**src/rtl/change_dispenser.sv**
```systemverilog
// rtl/change_dispenser.sv - BCD change payout sequencer with timed 10/5-unit coin pulses
//
// Purpose: latches a legal BCD balance (0..50, multiples of 5) on a start strobe and
//   pays it out largest coin first, one coin per TICK_DIV-cycle interval, then pulses done.
// Parameters: TICK_DIV - clock cycles per payout interval (>= 2).
// Ports:
//   clk, rst             - clock, asynchronous active-low reset
//   start                - one-cycle request, honoured only while idle
//   bal_tens, bal_ones   - BCD balance digits
//   hold                 - freezes the interval counter while high
//   busy                 - high while paying out
//   done, err            - one-cycle completion / illegal-balance pulses
//   coin10, coin5        - one-cycle coin pulses
//   disp_tens, disp_ones - remaining balance (0/0 while idle)
//   led                  - payout indicator
// Optional feature: define CHANGE_DISPENSER_LED_EN to drive led from a stretch register;
//   otherwise led is constant zero.
module change_dispenser #(
  parameter int TICK_DIV = 100_000_000
) (
  input  logic        clk,
  input  logic        rst,
  input  logic        start,
  input  logic [3:0]  bal_tens,
  input  logic [3:0]  bal_ones,
  input  logic        hold,
  output logic        busy,
  output logic        done,
  output logic        err,
  output logic        coin10,
  output logic        coin5,
  output logic [3:0]  disp_tens,
  output logic [3:0]  disp_ones,
  output logic [15:0] led
);

  localparam int             CW     = $clog2(TICK_DIV);
  localparam logic [CW-1:0]  RELOAD = CW'(TICK_DIV - 1);

  typedef enum logic {S_IDLE, S_PAY} state_t;

  state_t        r_state, w_state_nxt;
  logic [CW-1:0] r_cnt, w_cnt_nxt;
  logic [3:0]    r_tens, w_tens_nxt;
  logic [3:0]    r_ones, w_ones_nxt;
  logic          r_done, w_done_nxt;
  logic          r_err, w_err_nxt;
  logic          r_coin10, w_coin10_nxt;
  logic          r_coin5, w_coin5_nxt;
  logic          w_legal;

  // Tens of 5 is only legal as exactly 50; ones must be 0 or 5.
  assign w_legal = (bal_tens <= 4'd5) &&
                   ((bal_ones == 4'd0) || (bal_ones == 4'd5)) &&
                   !((bal_tens == 4'd5) && (bal_ones != 4'd0));

  always_comb begin
    w_state_nxt  = r_state;
    w_cnt_nxt    = r_cnt;
    w_tens_nxt   = r_tens;
    w_ones_nxt   = r_ones;
    w_done_nxt   = 1'b0;
    w_err_nxt    = 1'b0;
    w_coin10_nxt = 1'b0;
    w_coin5_nxt  = 1'b0;
    case (r_state)
      S_IDLE: begin
        if (start) begin
          if (w_legal) begin
            w_state_nxt = S_PAY;
            w_tens_nxt  = bal_tens;
            w_ones_nxt  = bal_ones;
            w_cnt_nxt   = RELOAD;
          end else begin
            w_err_nxt = 1'b1;
          end
        end
      end
      S_PAY: begin
        if (!hold) begin
          if (r_cnt != '0) begin
            w_cnt_nxt = r_cnt - CW'(1);
          end else if (r_tens != 4'd0) begin
            // Guarded decrement: tens never underflows.
            w_coin10_nxt = 1'b1;
            w_tens_nxt   = r_tens - 4'd1;
            w_cnt_nxt    = RELOAD;
          end else if (r_ones != 4'd0) begin
            // Only 0 or 5 can be latched, so non-zero means one 5-unit coin.
            w_coin5_nxt = 1'b1;
            w_ones_nxt  = 4'd0;
            w_cnt_nxt   = RELOAD;
          end else begin
            w_done_nxt  = 1'b1;
            w_state_nxt = S_IDLE;
          end
        end
      end
      default: w_state_nxt = S_IDLE;
    endcase
  end

  always_ff @(posedge clk or negedge rst) begin
    if (!rst) begin
      r_state  <= S_IDLE;
      r_cnt    <= '0;
      r_tens   <= 4'd0;
      r_ones   <= 4'd0;
      r_done   <= 1'b0;
      r_err    <= 1'b0;
      r_coin10 <= 1'b0;
      r_coin5  <= 1'b0;
    end else begin
      r_state  <= w_state_nxt;
      r_cnt    <= w_cnt_nxt;
      r_tens   <= w_tens_nxt;
      r_ones   <= w_ones_nxt;
      r_done   <= w_done_nxt;
      r_err    <= w_err_nxt;
      r_coin10 <= w_coin10_nxt;
      r_coin5  <= w_coin5_nxt;
    end
  end

  assign busy      = (r_state == S_PAY);
  assign done      = r_done;
  assign err       = r_err;
  assign coin10    = r_coin10;
  assign coin5     = r_coin5;
  assign disp_tens = busy ? r_tens : 4'd0;
  assign disp_ones = busy ? r_ones : 4'd0;

`ifdef CHANGE_DISPENSER_LED_EN
  logic [15:0] r_led;

  // Pattern follows the most recent coin and persists through the interval.
  always_ff @(posedge clk or negedge rst) begin
    if (!rst) begin
      r_led <= 16'h0000;
    end else if (w_coin10_nxt) begin
      r_led <= 16'hFFFF;
    end else if (w_coin5_nxt) begin
      r_led <= 16'h00FF;
    end else if (w_done_nxt) begin
      r_led <= 16'h0000;
    end
  end

  assign led = r_led;
`else
  assign led = 16'h0000;
`endif

endmodule

```
**config.mk**
```make
export PLATFORM = ihp-sg13g2
export DESIGN_NAME = change_dispenser
export DESIGN_NICKNAME = d
export VERILOG_FILES = /design/src/rtl/change_dispenser.sv
export SDC_FILE = /design/constraint.sdc
export NUM_CORES = 1
export LEC_CHECK = 0
export ABC_AREA = 1
export ABC_CLOCK_PERIOD_IN_PS = 3500
export BUFFER_PORTS_ARGS = -buffer_cell sg13g2_buf_2
export CORE_MARGIN = 20
export CORE_UTILIZATION = 45
export CTS_CLUSTER_DIAMETER = 40
export DETAILED_ROUTE_END_ITERATION = 8
export PLACE_DENSITY = 0.65
export REMOVE_ABC_BUFFERS = 1
export SLEW_MARGIN = 15
export SYNTH_ARGS = -nofsm -noshare
export SYNTH_HDL_FRONTEND = slang
export SYNTH_SLANG_ARGS = --single-unit
```
**constraint.sdc**
```tcl
create_clock -name clk -period 3.5 [get_ports clk]
set_clock_uncertainty 0.05 [all_clocks]
set_input_delay 0.525 -clock clk [delete_from_list [all_inputs] [get_ports clk]]
set_output_delay 0.525 -clock clk [all_outputs]
set_load 0.05 [all_outputs]
```
* After elaboration in Yosys (flattened, before gate mapping)
Index checks and enable logic that the tools add are counted.
Word-level totals: logic and storage cells 80, flip-flop bits (word level) 40, output and inout bits 29
Operators by class: eq/ne operators 10, bitwise logic cells 1, reduce and logical (&&, ||, !) cells 13, muxes and demuxes 45, $lt $le $gt $ge 1, add/subtract/negate cells 2
Operators with widths (count):
- $mux 27 | 6
- $pmux 27 s2 | 1
- $mux 4 | 13
- $reduce_bool 27->1 | 1
- $sub 27x1->27 const B | 1
- $mux 1 | 22
- $pmux 4 s2 | 2
- $reduce_bool 4->1 | 3
- $ne 2x2->1 const B | 5
- $eq 4x3->1 const B | 2
- $reduce_and 6->1 | 1
- $reduce_and 5->1 | 1
- $le 4x3->1 const B | 1
- $logic_not 4->1 | 1
- $ne 2x1->1 const B | 2
- $ne 4x1->1 const B | 1
- $reduce_and 4->1 | 1
- $sub 4x1->4 const B | 1
- $logic_and 1x1->1 | 3
- $pmux 1 s2 | 1
- $logic_not 1->1 | 1
- $logic_or 1x1->1 | 1
- $not 1->1 | 1

* Depth between registers and ports, before layout
Gate-level depths: netlist (run 1).
depth in word-level cells 7, depth in mapped cells 12, depth with buffers taken out 10

* Worst setup path after synthesis (run 1)
Ideal clock, no wire load.
kind input to register, start point input port bal_tens[3], end point register r_cnt[12], library setup time 0.119 ns, buffers on the path 2, data arrival time 1.484 ns, data required time 3.331 ns, path slack 1.847 ns, stages on the path 10, cell sequence inv_1 > nand2b_1 > nor4_1 > nand3_1 > nand2_1 > buf_1 > nand2_2 > buf_8 > nand2_1 > nand2_1
On the way: cells in the longest elaborated chain, start to end 6, elaborated cells between the ends (all ways) 8, classes of those cells order compare: 1; eq/ne: 2; reduce/logical: 5
RTL lines:
- start, declared | RTL line 24 | input logic [3:0] bal_tens,
- branches (longest 3 deep; another with $le 4x3->1)
- $logic_and 1x1->1 * | RTL line 54 | ((bal_ones == 4'd0) || (bal_ones == 4'd5)) &&
- $ne 2x2->1 (no line) *
- $reduce_and 4->1 (no line) *
- end signal, assigned | RTL line 115 | r_cnt <= w_cnt_nxt;
- end, declared | RTL line 43 | logic [CW-1:0] r_cnt, w_cnt_nxt;
Mark *: on every way between the ends. A chain may end at the register's enable or synchronous reset.

* Final worst setup path (run 1)
start point register r_cnt[0], end point register r_cnt[18]
On the way: cells in the longest elaborated chain, start to end 4, elaborated cells between the ends (all ways) 7, classes of those cells add/sub: 1; eq/ne: 1; mux: 3; reduce/logical: 2
RTL lines:
- $sub 27x1->27 / $reduce_bool 27->1 (equally long branches) | RTL line 82, 81
- $mux 27 | RTL line 81 | if (r_cnt != '0) begin
- $mux 27 | RTL line 80 | if (!hold) begin
- $pmux 27 s2 | RTL line 66 | case (r_state)
Parallel ways exist; a longest one is shown, timed or not. The select of a mux whose other input is x is not followed.

==> results of run 1 <==
-- synthesized netlist by cell type, types with 2 or more instances --
| cell | n |
|---|---|
| xnor2_1 | 3 |
| a21oi_1 | 10 |
| nand3b_1 | 2 |
| nor2_1 | 24 |
| nand4_1 | 4 |
| buf_1 | 23 |
| buf_4 | 2 |
| and2_1 | 2 |
| buf_8 | 2 |
| nor4_1 | 4 |
| inv_1 | 40 |
| xor2_1 | 2 |
| nand3_1 | 39 |
| nand2b_1 | 8 |
| nor2b_1 | 4 |
| o21ai_1 | 18 |
| dfrbpq_1 | 40 |
| nor3_2 | 2 |
| nand2_1 | 101 |
| buf_2 | 2 |
| nor3_1 | 8 |
-- flip-flops by register name, summed over array words and instances (netlist names) --
register,cells
coin10,1
r_tens,4
busy,1
coin5,1
err,1
r_cnt,27
r_ones,4
done,1
-- area by class of cell --
cell class | count | area (um^2) | share of cell area [%]
Multi-Input combinational cell | 235 | 1980 | 41.4
Sequential cell | 40 | 1960 | 41.0
Timing Repair Buffer | 46 | 377 | 7.90
Inverter | 40 | 218 | 4.56
Clock buffer | 9 | 131 | 2.73
Tie cell | 16 | 116 | 2.43
-- logic make-up after synthesis --
logic type                after synthesis
other                                   1
DFF                                    40
xor gates and xnor gates                5
and+or+nand+nor                       201
AOI/OAI and AO/OA                      29
buffers and inverters                  69
-- per-stage QoR --
stage	worst slack, ns	util, %	power (mW)	cells
floorplan	0.940	-	1.18	331
global placement	1.18	49.7	1.29	377
detailed placement	1.04	49.7	1.30	377
CTS	1.02	51.1	1.49	386
global route	0.743	51.1	1.58	386
finish	1.01	51.1	1.48	386
-- final timing paths --
check / end / slack (ns) / cells past startpoint
min reg2reg: r_ones[1]$_DFFE_PN0P_ / 0.25 / 1
max: r_cnt[18]$_DFFE_PN0P_ / 1.01 / 11
min in group asynchronous: r_cnt[1]$_DFFE_PN0P_ / 0.44 / 1
min: r_ones[1]$_DFFE_PN0P_ / 0.25 / 1
max reg2reg: r_cnt[18]$_DFFE_PN0P_ / 1.01 / 11
max in group asynchronous: r_cnt[12]$_DFFE_PN0P_ / 2.24 / 4
-- power by group through the flow --
stage / Combinational [mW] / Sequential, mW / Clock [mW]
5_1_grt: 0.451 / 0.908 / 0.216
6_report: 0.398 / 0.892 / 0.192
3_3_place_gp: 0.394 / 0.898 / 0
4_1_cts: 0.398 / 0.893 / 0.198
2_1_floorplan: 0.291 / 0.886 / 0
3_5_place_dp: 0.396 / 0.899 / 0
-- worst max-delay path, cell delays in order (launching register included) --
cell and delay [ns]:
dfrbpq_1 0.21, nor2_2 0.07, nand4_1 0.24, nor3_2 0.24, nand4_1 0.38, nor3_2 0.24, nand4_1 0.32, nand2_2 0.15
buf_1 0.17, buf_1 0.18, nand2_1 0.07, nand2_1 0.04
-- layer usage --
layer / up-vias / GRT usage, % / share of wire (%)
Metal5: - / 0 / 0
Metal4: 0 / 0 / 0.96
Metal3: 12 / 9.86 / 49
Metal2: 945 / 13.5 / 50
Metal1: 1175 / - / -
-- placed cells by master (no fill, tap or decap), types with 2 or more instances in the layout --
cell type,synthesis,routed
dfrbpq_1,40,40
xor2_1,2,2
o21ai_1,18,18
a21oi_1,10,10
buf_1,23,22
nor2b_1,4,4
xnor2_1,3,3
nand3_1,39,39
nor2_1,24,24
nor4_1,4,4
buf_4,2,9
nor3_2,2,2
and2_1,2,2
nand2b_1,8,8
nand4_1,4,4
buf_2,2,24
nor3_1,8,8
inv_1,40,40
nand3b_1,2,2
nand2_1,101,101
tielo,1,16
==> impl_metrics.tcl, run 1 <==
set metrics [dict create \
    status "complete, no violations" \
    grt_pass1_vias 2163 \
    synth_xor_area_share_pct 1.64 \
    yosys.area_share.simple_pct 37.0 \
    gp_congestion 0.539 \
    power_frac_clock_pct 12.9 \
    avgSynthCellArea_um2 12.8 \
    synth-seq-cells 40 \
    power.density_nw_per_um2 310 \
    intPower_mw 1.04 \
    cts_buffer_depth 2 \
    wirelength_mm 7.57 \
    drv_slew 0 \
    fmax_ghz 0.402 \
    p_seq_share_pct 60.2 \
    start_kind "register" \
    holdWs_ns 0.245 \
    placed_area_um2 4650 \
    route.metal4.wl_um 73 \
    start_util_pct 47.3 \
    maxCapViolCount 0 \
    synthFlopType "dfrbpq_1" \
    setup_viol 0 \
    dieHeight_um 139 \
    h-tree-depth 3 \
    drive_above_1_share_pct 9.59 \
    cp-startpoint "r_cnt[0]$_DFFE_PN0P_" \
    grt_overflow 0 \
    dieArea_um2 19400 \
    combPwrFrac_pct 26.9 \
    worst_ir_drop_vdd_uv 2560 \
    n_fill_cell 581 \
    regToRegStartpoint "r_cnt[0]$_DFFE_PN0P_" \
    io_buffers 24 \
    synth_warnings 1 \
    worstHoldStart "r_ones[1]$_DFFE_PN0P_" \
    tightest_slew_ns 0.367 \
    end_kind "register" \
    syn_area_um2 4420 \
    final_nets 400 \
    cp_data_arrival_time_ns 2.55 \
    synthMuxAreaShare_pct 0 \
    wire_per_inst_um 19.6 \
    antenna_found_initial 0 \
    grt_pass1_wl_mm 12.5 \
    wl_metal2_mm 3.75 \
    slew-limit-headroom_pct 85.4 \
    synth_comb_area_leader "simple AND/OR/NAND/NOR gates" \
    cts_tree "built" \
    worst-setup-path-type "register to register" \
    dp_hpwl_mm 6.09 \
    rsz0062_at_grt "no" \
    crit_fanout 8 \
    synth_area_leaders "dfrbpq_1 44%, nand2_1 17%, nand3_1 8.0%" \
    dr_total_vias 2132 \
    grt_max_degree 9 \
    num_antenna_cells 0 \
    netlist_instances 345 \
    period_needed_ns 2.49 \
    setup_tns_ns 0 \
    clock_latency_ns 0.23 \
    cts_root_buf "buf_4" \
    worstPathRequired_ns 3.56 \
    clk_pin_slew_worst_paths_ns 0.04 \
    synth_top_area_cell "dfrbpq_1" \
    fanout_violations 0 \
    drt-pass1-iter-count 4 \
    tap_cells 0 \
    finalHoldViolations 0 \
    cts_setup_buffers 0 \
    die_x_um 139 \
    numCtsBuffers 9 \
    ys_seq_area_share_pct 44.3 \
    clock_sinks 40 \
    yosysTopAreaCellShare_pct 44.3 \
    power_leakage_nw 297 \
    p_sw_share_pct 29.6 \
    synth_compound_area_share_pct 6.03 \
    postRouteAntennaNets 0 \
    finalInstanceArea_um2 4780 \
    syn_to_final_growth_pct 8.04 \
    core_um2 9340 \
    min_period_over_period_pct 71.1 \
    drc 0 \
    ios 41 \
    drtIter0Drc 103 \
    vias_per_cell 5.52 \
    row_count 25 \
    wl_metal3_mm 3.74 \
    grt_use_total_pct 5.74 \
    post_cts_resized 0 \
    hp-class "register to register" \
    yosys.cell_types.count 26 \
    netSwitchingPower_uw 438 \
    holdBufCountCts 0 \
]
Note: power is estimated with default switching activity, not from simulation.
==> run 2: changes to the inputs <==
- ABC_CLOCK_PERIOD_IN_PS: 3500 -> 2200
- PLACE_DENSITY: 0.65 -> 0.68
- clock period: 3.5 -> 2.2 ns (I/O delays scaled with it)
==> run 2 against run 1 <==
First-iteration DRC count fell by 5.8%. Routed wire length rose by 2.1%. Critical endpoint is now r_cnt[5]$_DFFE_PN0P_. Hold slack worse by 0.037 ns. Largest cell class unchanged.
==> impl_metrics.tcl, run 2 (same netlist as run 1, synthesis figures left out) <==
set metrics [dict create \
    maxCapViolCount 0 \
    slew-limit-headroom_pct 86.5 \
    status "complete, no violations" \
    cts_setup_buffers 0 \
    final_common_cell "nand2_1" \
    pre_cts_slack_ns 0.436 \
    setup_tns_ns 0 \
    h-tree-depth 3 \
    holdBufCountCts 0 \
    route.metal4.wl_um 39 \
    cts_tree "built" \
    ios 41 \
    largest-register "r_cnt" \
    start_util_pct 47.3 \
    drive_above_1_share_pct 9.44 \
    final_cell_mix "101 x nand2_1, 40 x inv_1, 40 x dfrbpq_1" \
    drt-pass1-iter-count 4 \
    clock_sinks 40 \
    dr_total_vias 2116 \
    crit_fanout 7 \
    period_needed_ns 1.77 \
    finalInstanceArea_um2 4820 \
    dieHeight_um 139 \
    drc 0 \
    rsz0062_at_grt "no" \
    tightest_slew_ns 0.337 \
    final_nets 406 \
    start_kind "register" \
    vias_per_cell 5.40 \
    dp_hpwl_mm 6.14 \
    dp.cells 383 \
    wl_metal3_mm 3.65 \
    syn_to_final_growth_pct 9.03 \
    grt_overflow 0 \
    cp_data_arrival_time_ns 1.83 \
    antenna_found_initial 0 \
    drtIter0Drc 97 \
    grt_pass1_vias 2205 \
    grt_max_degree 9 \
    grt_pass1_wl_mm 13.0 \
    row_count 25 \
    power_leakage_nw 292 \
    wire_per_inst_um 19.7 \
    end_kind "register" \
    worstPathRequired_ns 2.26 \
    io_buffers 24 \
    wl_metal2_mm 4.04 \
    cts_root_buf "buf_4" \
    holdWs_ns 0.208 \
    min_period_over_period_pct 80.6 \
    dieArea_um2 19400 \
    placed_area_um2 4690 \
    cts_buffer_depth 2 \
    gp_congestion 0.533 \
    finalHoldViolations 0 \
    hp-class "input port to register" \
    num_antenna_cells 0 \
    postRouteAntennaNets 0 \
    tap_cells 0 \
    core_um2 9340 \
    worst_ir_drop_vdd_uv 4640 \
    drv_slew 0 \
    setup_viol 0 \
    power.density_nw_per_um2 490 \
    numCtsBuffers 9 \
    clk_pin_slew_worst_paths_ns 0.04 \
    final_cells 392 \
    worst_slack_ns 0.426 \
    die_x_um 139 \
    post_cts_resized 0 \
    fanout_violations 0 \
    worst-setup-path-type "register to register" \
    largest_reg_flops 27 \
    wirelength_mm 7.73 \
    clock_latency_ns 0.22 \
    fmax_ghz 0.564 \
    reg_top3 "r_cnt x27, r_ones x4, r_tens x4" \
    grt_use_total_pct 5.85 \
]
## run 2: changes by cell type in the layout (fill, tap and decap cells not counted), sizes merged
| cell | delta |
|---|---|
| buf | +6 |
## run 2: cell type report
class | count | area [um^2]
clock buffers | 9 | 131
repair buffers | 52 | 421
flip-flops and latches | 40 | 1960
tie cells | 16 | 116
multi-input cells | 235 | 1980
inverters | 40 | 218
fillers | 591 | 4520
## run 2: where the power goes
part           switching (mW)  internal, mW
logic                   0.413         0.233
registers               0.137          1.28
clock network           0.153         0.150
total                   0.702          1.66
## run 2: metal layers
metal   part of all wire, %  global-route usage (%)
Metal5                    0                       0
Metal2                   52                    14.4
Metal3                   47                    9.60
Metal4                 0.50                       0
## run 2: stage by stage
stage / util (%) / total power, mW
after floorplan: - / 1.87
after global placement: 50.2 / 2.05
after detailed placement: 50.2 / 2.07
after CTS: 51.6 / 2.37
after global routing: 51.6 / 2.51
final: 51.6 / 2.36
## run 2: worst max-delay path: stages, from the launching register on
cell,delay (ns)
dfrbpq_1,0.20
nor3_1,0.12
nand2_1,0.10
nor3_2,0.13
nand4_1,0.17
nor3_2,0.18
nand4_1,0.18
nand2_2,0.12
buf_1,0.14
buf_1,0.15
nand2_1,0.07
nand2_1,0.04
## run 2: path summary, 6_finish.rpt
kind / cells past startpoint / from / end / slack (ns)
max in group asynchronous: 3 / rst / r_cnt[2]$_DFFE_PN0P_ / 1.27
hold / removal: 3 / start / err$_DFF_PN0_ / 0.21
setup / recovery: 11 / r_cnt[5]$_DFFE_PN0P_ / r_cnt[5]$_DFFE_PN0P_ / 0.43
hold reg to reg: 1 / r_ones[1]$_DFFE_PN0P_ / r_ones[1]$_DFFE_PN0P_ / 0.25
setup reg to reg: 11 / r_cnt[5]$_DFFE_PN0P_ / r_cnt[5]$_DFFE_PN0P_ / 0.43
min in group asynchronous: 1 / rst / r_ones[3]$_DFFE_PN0P_ / 0.28
==> run 3: changes to the inputs <==
- ABC_CLOCK_PERIOD_IN_PS: 2200 -> 1600
- clock period: 2.2 -> 1.6 ns (I/O delays scaled with it)
==> run 3 against run 2 <==
Largest cell class unchanged. Clock power rose by 39%. Hold slack worse by 0.093 ns. Via count grew 4.0%. Critical endpoint is now r_cnt[25]$_DFFE_PN0P_.
==> impl_metrics.tcl, run 3 (same netlist as run 1, synthesis figures left out) <==
set metrics [dict create \
    holdBufCountCts 0 \
    h-tree-depth 3 \
    r2r_setup_slack_ns 0.04 \
    core_um2 9340 \
    start_kind "register" \
    grt_max_degree 9 \
    start_util_pct 47.3 \
    route.metal4.wl_um 93 \
    p_sw_share_pct 29.6 \
    cts_buffer_depth 2 \
    gp_congestion 0.540 \
    maxCapViolCount 0 \
    hp-class "input port to register" \
    fanout_violations 0 \
    worstHoldStart "start" \
    syn_to_final_growth_pct 16.9 \
    worst_slack_ns 0.0375 \
    largest_reg_flops 27 \
    clk_pin_slew_worst_paths_ns 0.04 \
    dieArea_um2 19400 \
    clock_latency_ns 0.23 \
    cp_common_cell "nand4_1" \
    rr_endpoint "r_cnt[25]$_DFFE_PN0P_" \
    reg2reg_depth 11 \
    fmax_ghz 0.640 \
    worstPathRequired_ns 1.66 \
    worst_ir_drop_vdd_uv 7000 \
    end_kind "register" \
    wirelength_mm 7.88 \
    period_needed_ns 1.56 \
    cts_root_buf "buf_4" \
    postRouteAntennaNets 0 \
    cp_data_arrival_time_ns 1.63 \
    tightest_slew_ns 0.340 \
    wl_metal2_mm 4.01 \
    ios 41 \
    power.density_nw_per_um2 651 \
    dp_hpwl_mm 6.13 \
    min_period_over_period_pct 97.7 \
    final_nets 429 \
    worst-setup-path-type "register to register" \
    cp_cell_sequence "inv_1 > nand4_1 > nor3_2 > nand4_1 > nor3_2 > nand4_1 > nand2_2 > buf_2 > buf_8 > nand2_1 > nand2_1" \
    dieHeight_um 139 \
    drv_slew 0 \
    row_count 25 \
    topRoutingLayerUsed "Metal4" \
    rsz0062_at_grt "yes" \
    postLayoutCoreUtil_pct 55.3 \
    slowest_delay_ns 0.19 \
    slowest_stage "dfrbpq_1" \
    multi_input_area_um2 2030 \
    drt-pass1-iter-count 4 \
    die_x_um 139 \
    grt_overflow 0 \
    final_common_cell "nand2_1" \
    netSwitchingPower_uw 996 \
    placed_area_um2 4780 \
    wire_per_inst_um 19.0 \
    power_leakage_nw 279 \
    tap_cells 0 \
    n_fill_cell 558 \
    drtIter0Drc 66 \
    finalHoldViolations 0 \
    whs_path_depth 3 \
    dr_total_vias 2200 \
    largest-register "r_cnt" \
    slew-limit-headroom_pct 86.4 \
    intPower_mw 2.37 \
    finalInstanceArea_um2 5170 \
    antenna_found_initial 0 \
    io_buffers 24 \
    reg_top3 "r_cnt x27, r_ones x4, r_tens x4" \
    hold-path-endpoint "err$_DFF_PN0_" \
    grt_use_total_pct 5.73 \
    vias_per_cell 5.30 \
    grt_pass1_vias 2230 \
    numCtsBuffers 9 \
    clock_sinks 40 \
    drc 0 \
    power_frac_clock_pct 12.5 \
    crit_fanout 8 \
    p_seq_share_pct 58.0 \
    pre_cts_slack_ns 0.0111 \
    regToRegStartpoint "r_cnt[3]$_DFFE_PN0P_" \
    setup_tns_ns 0 \
    final_cell_mix "92 x nand2_1, 40 x inv_1, 39 x nand3_1" \
    combPwrFrac_pct 29.5 \
    wl_metal3_mm 3.78 \
    setup_viol 0 \
    grt_pass1_wl_mm 12.6 \
    p_total_mw 3.37 \
    status "complete, no violations" \
    seq_area_um2 1970 \
    drive_above_1_share_pct 16.6 \
    num_antenna_cells 0 \
    cts_tree "built" \
]
==> run 3: cell count changes in the layout (fill, tap and decap cells not counted), sizes merged <==
cell | previous run | this run
buf | 61 | 84
==> run 3: final cells by class <==
type,count,area share (%)
multi-input combinational,235,39.3
timing repair buffer,75,13.7
sequential,40,38.1
inverter,40,4.21
clock buffer,9,2.53
tie,16,2.25
==> run 3: worst max path at each step <==
stage	slack [ns]	start	to
2_1_floorplan	-0.96	r_cnt[1]$_DFFE_PN0P_	r_cnt[25]$_DFFE_PN0P_
3_3_place_gp	0.08	r_cnt[0]$_DFFE_PN0P_	r_cnt[25]$_DFFE_PN0P_
3_5_place_dp	0.01	r_cnt[0]$_DFFE_PN0P_	r_cnt[25]$_DFFE_PN0P_
4_1_cts	0.007	r_cnt[0]$_DFFE_PN0P_	r_cnt[25]$_DFFE_PN0P_
5_1_grt	-0.05	r_cnt[3]$_DFFE_PN0P_	r_cnt[19]$_DFFE_PN0P_
6_report	0.04	r_cnt[3]$_DFFE_PN0P_	r_cnt[25]$_DFFE_PN0P_
==> run 3: what timing repair did <==
item	CTS	global route
resized for setup	0	29
setup endpoints to repair	0	35
setup buffers	0	15
==> run 3: routing by layer <==
metal	GRT usage (%)	up-vias
Metal1	-	1237
Metal4	0	0
Metal3	10.1	27
Metal2	13.1	936
Metal5	0	-
==> run 3: critical path, delay by kind of cell, from the launching register on <==
kind          cells  cell delay, ns
simple gates      8            0.96
buf+inv           3            0.25
flops             1            0.19
==> run 3: metrics by stage <==
step / std cells / hold WS, ns
6_report: 415 / 0.115
5_1_grt: 415 / 0.0914
4_1_cts: 400 / 0.0995
3_5_place_dp: 391 / 0.239
3_3_place_gp: 391 / 0.234
2_1_floorplan: 331 / 0.220
==> run 3: power by group through the flow <==
stage | logic, mW | registers (mW) | clock network [mW]
after floorplan | 0.636 | 1.94 | 0
after global placement | 0.894 | 1.95 | 0
after detailed placement | 0.897 | 1.96 | 0
after CTS | 0.903 | 1.94 | 0.435
after global routing | 1.11 | 1.99 | 0.470
final | 0.992 | 1.95 | 0.420
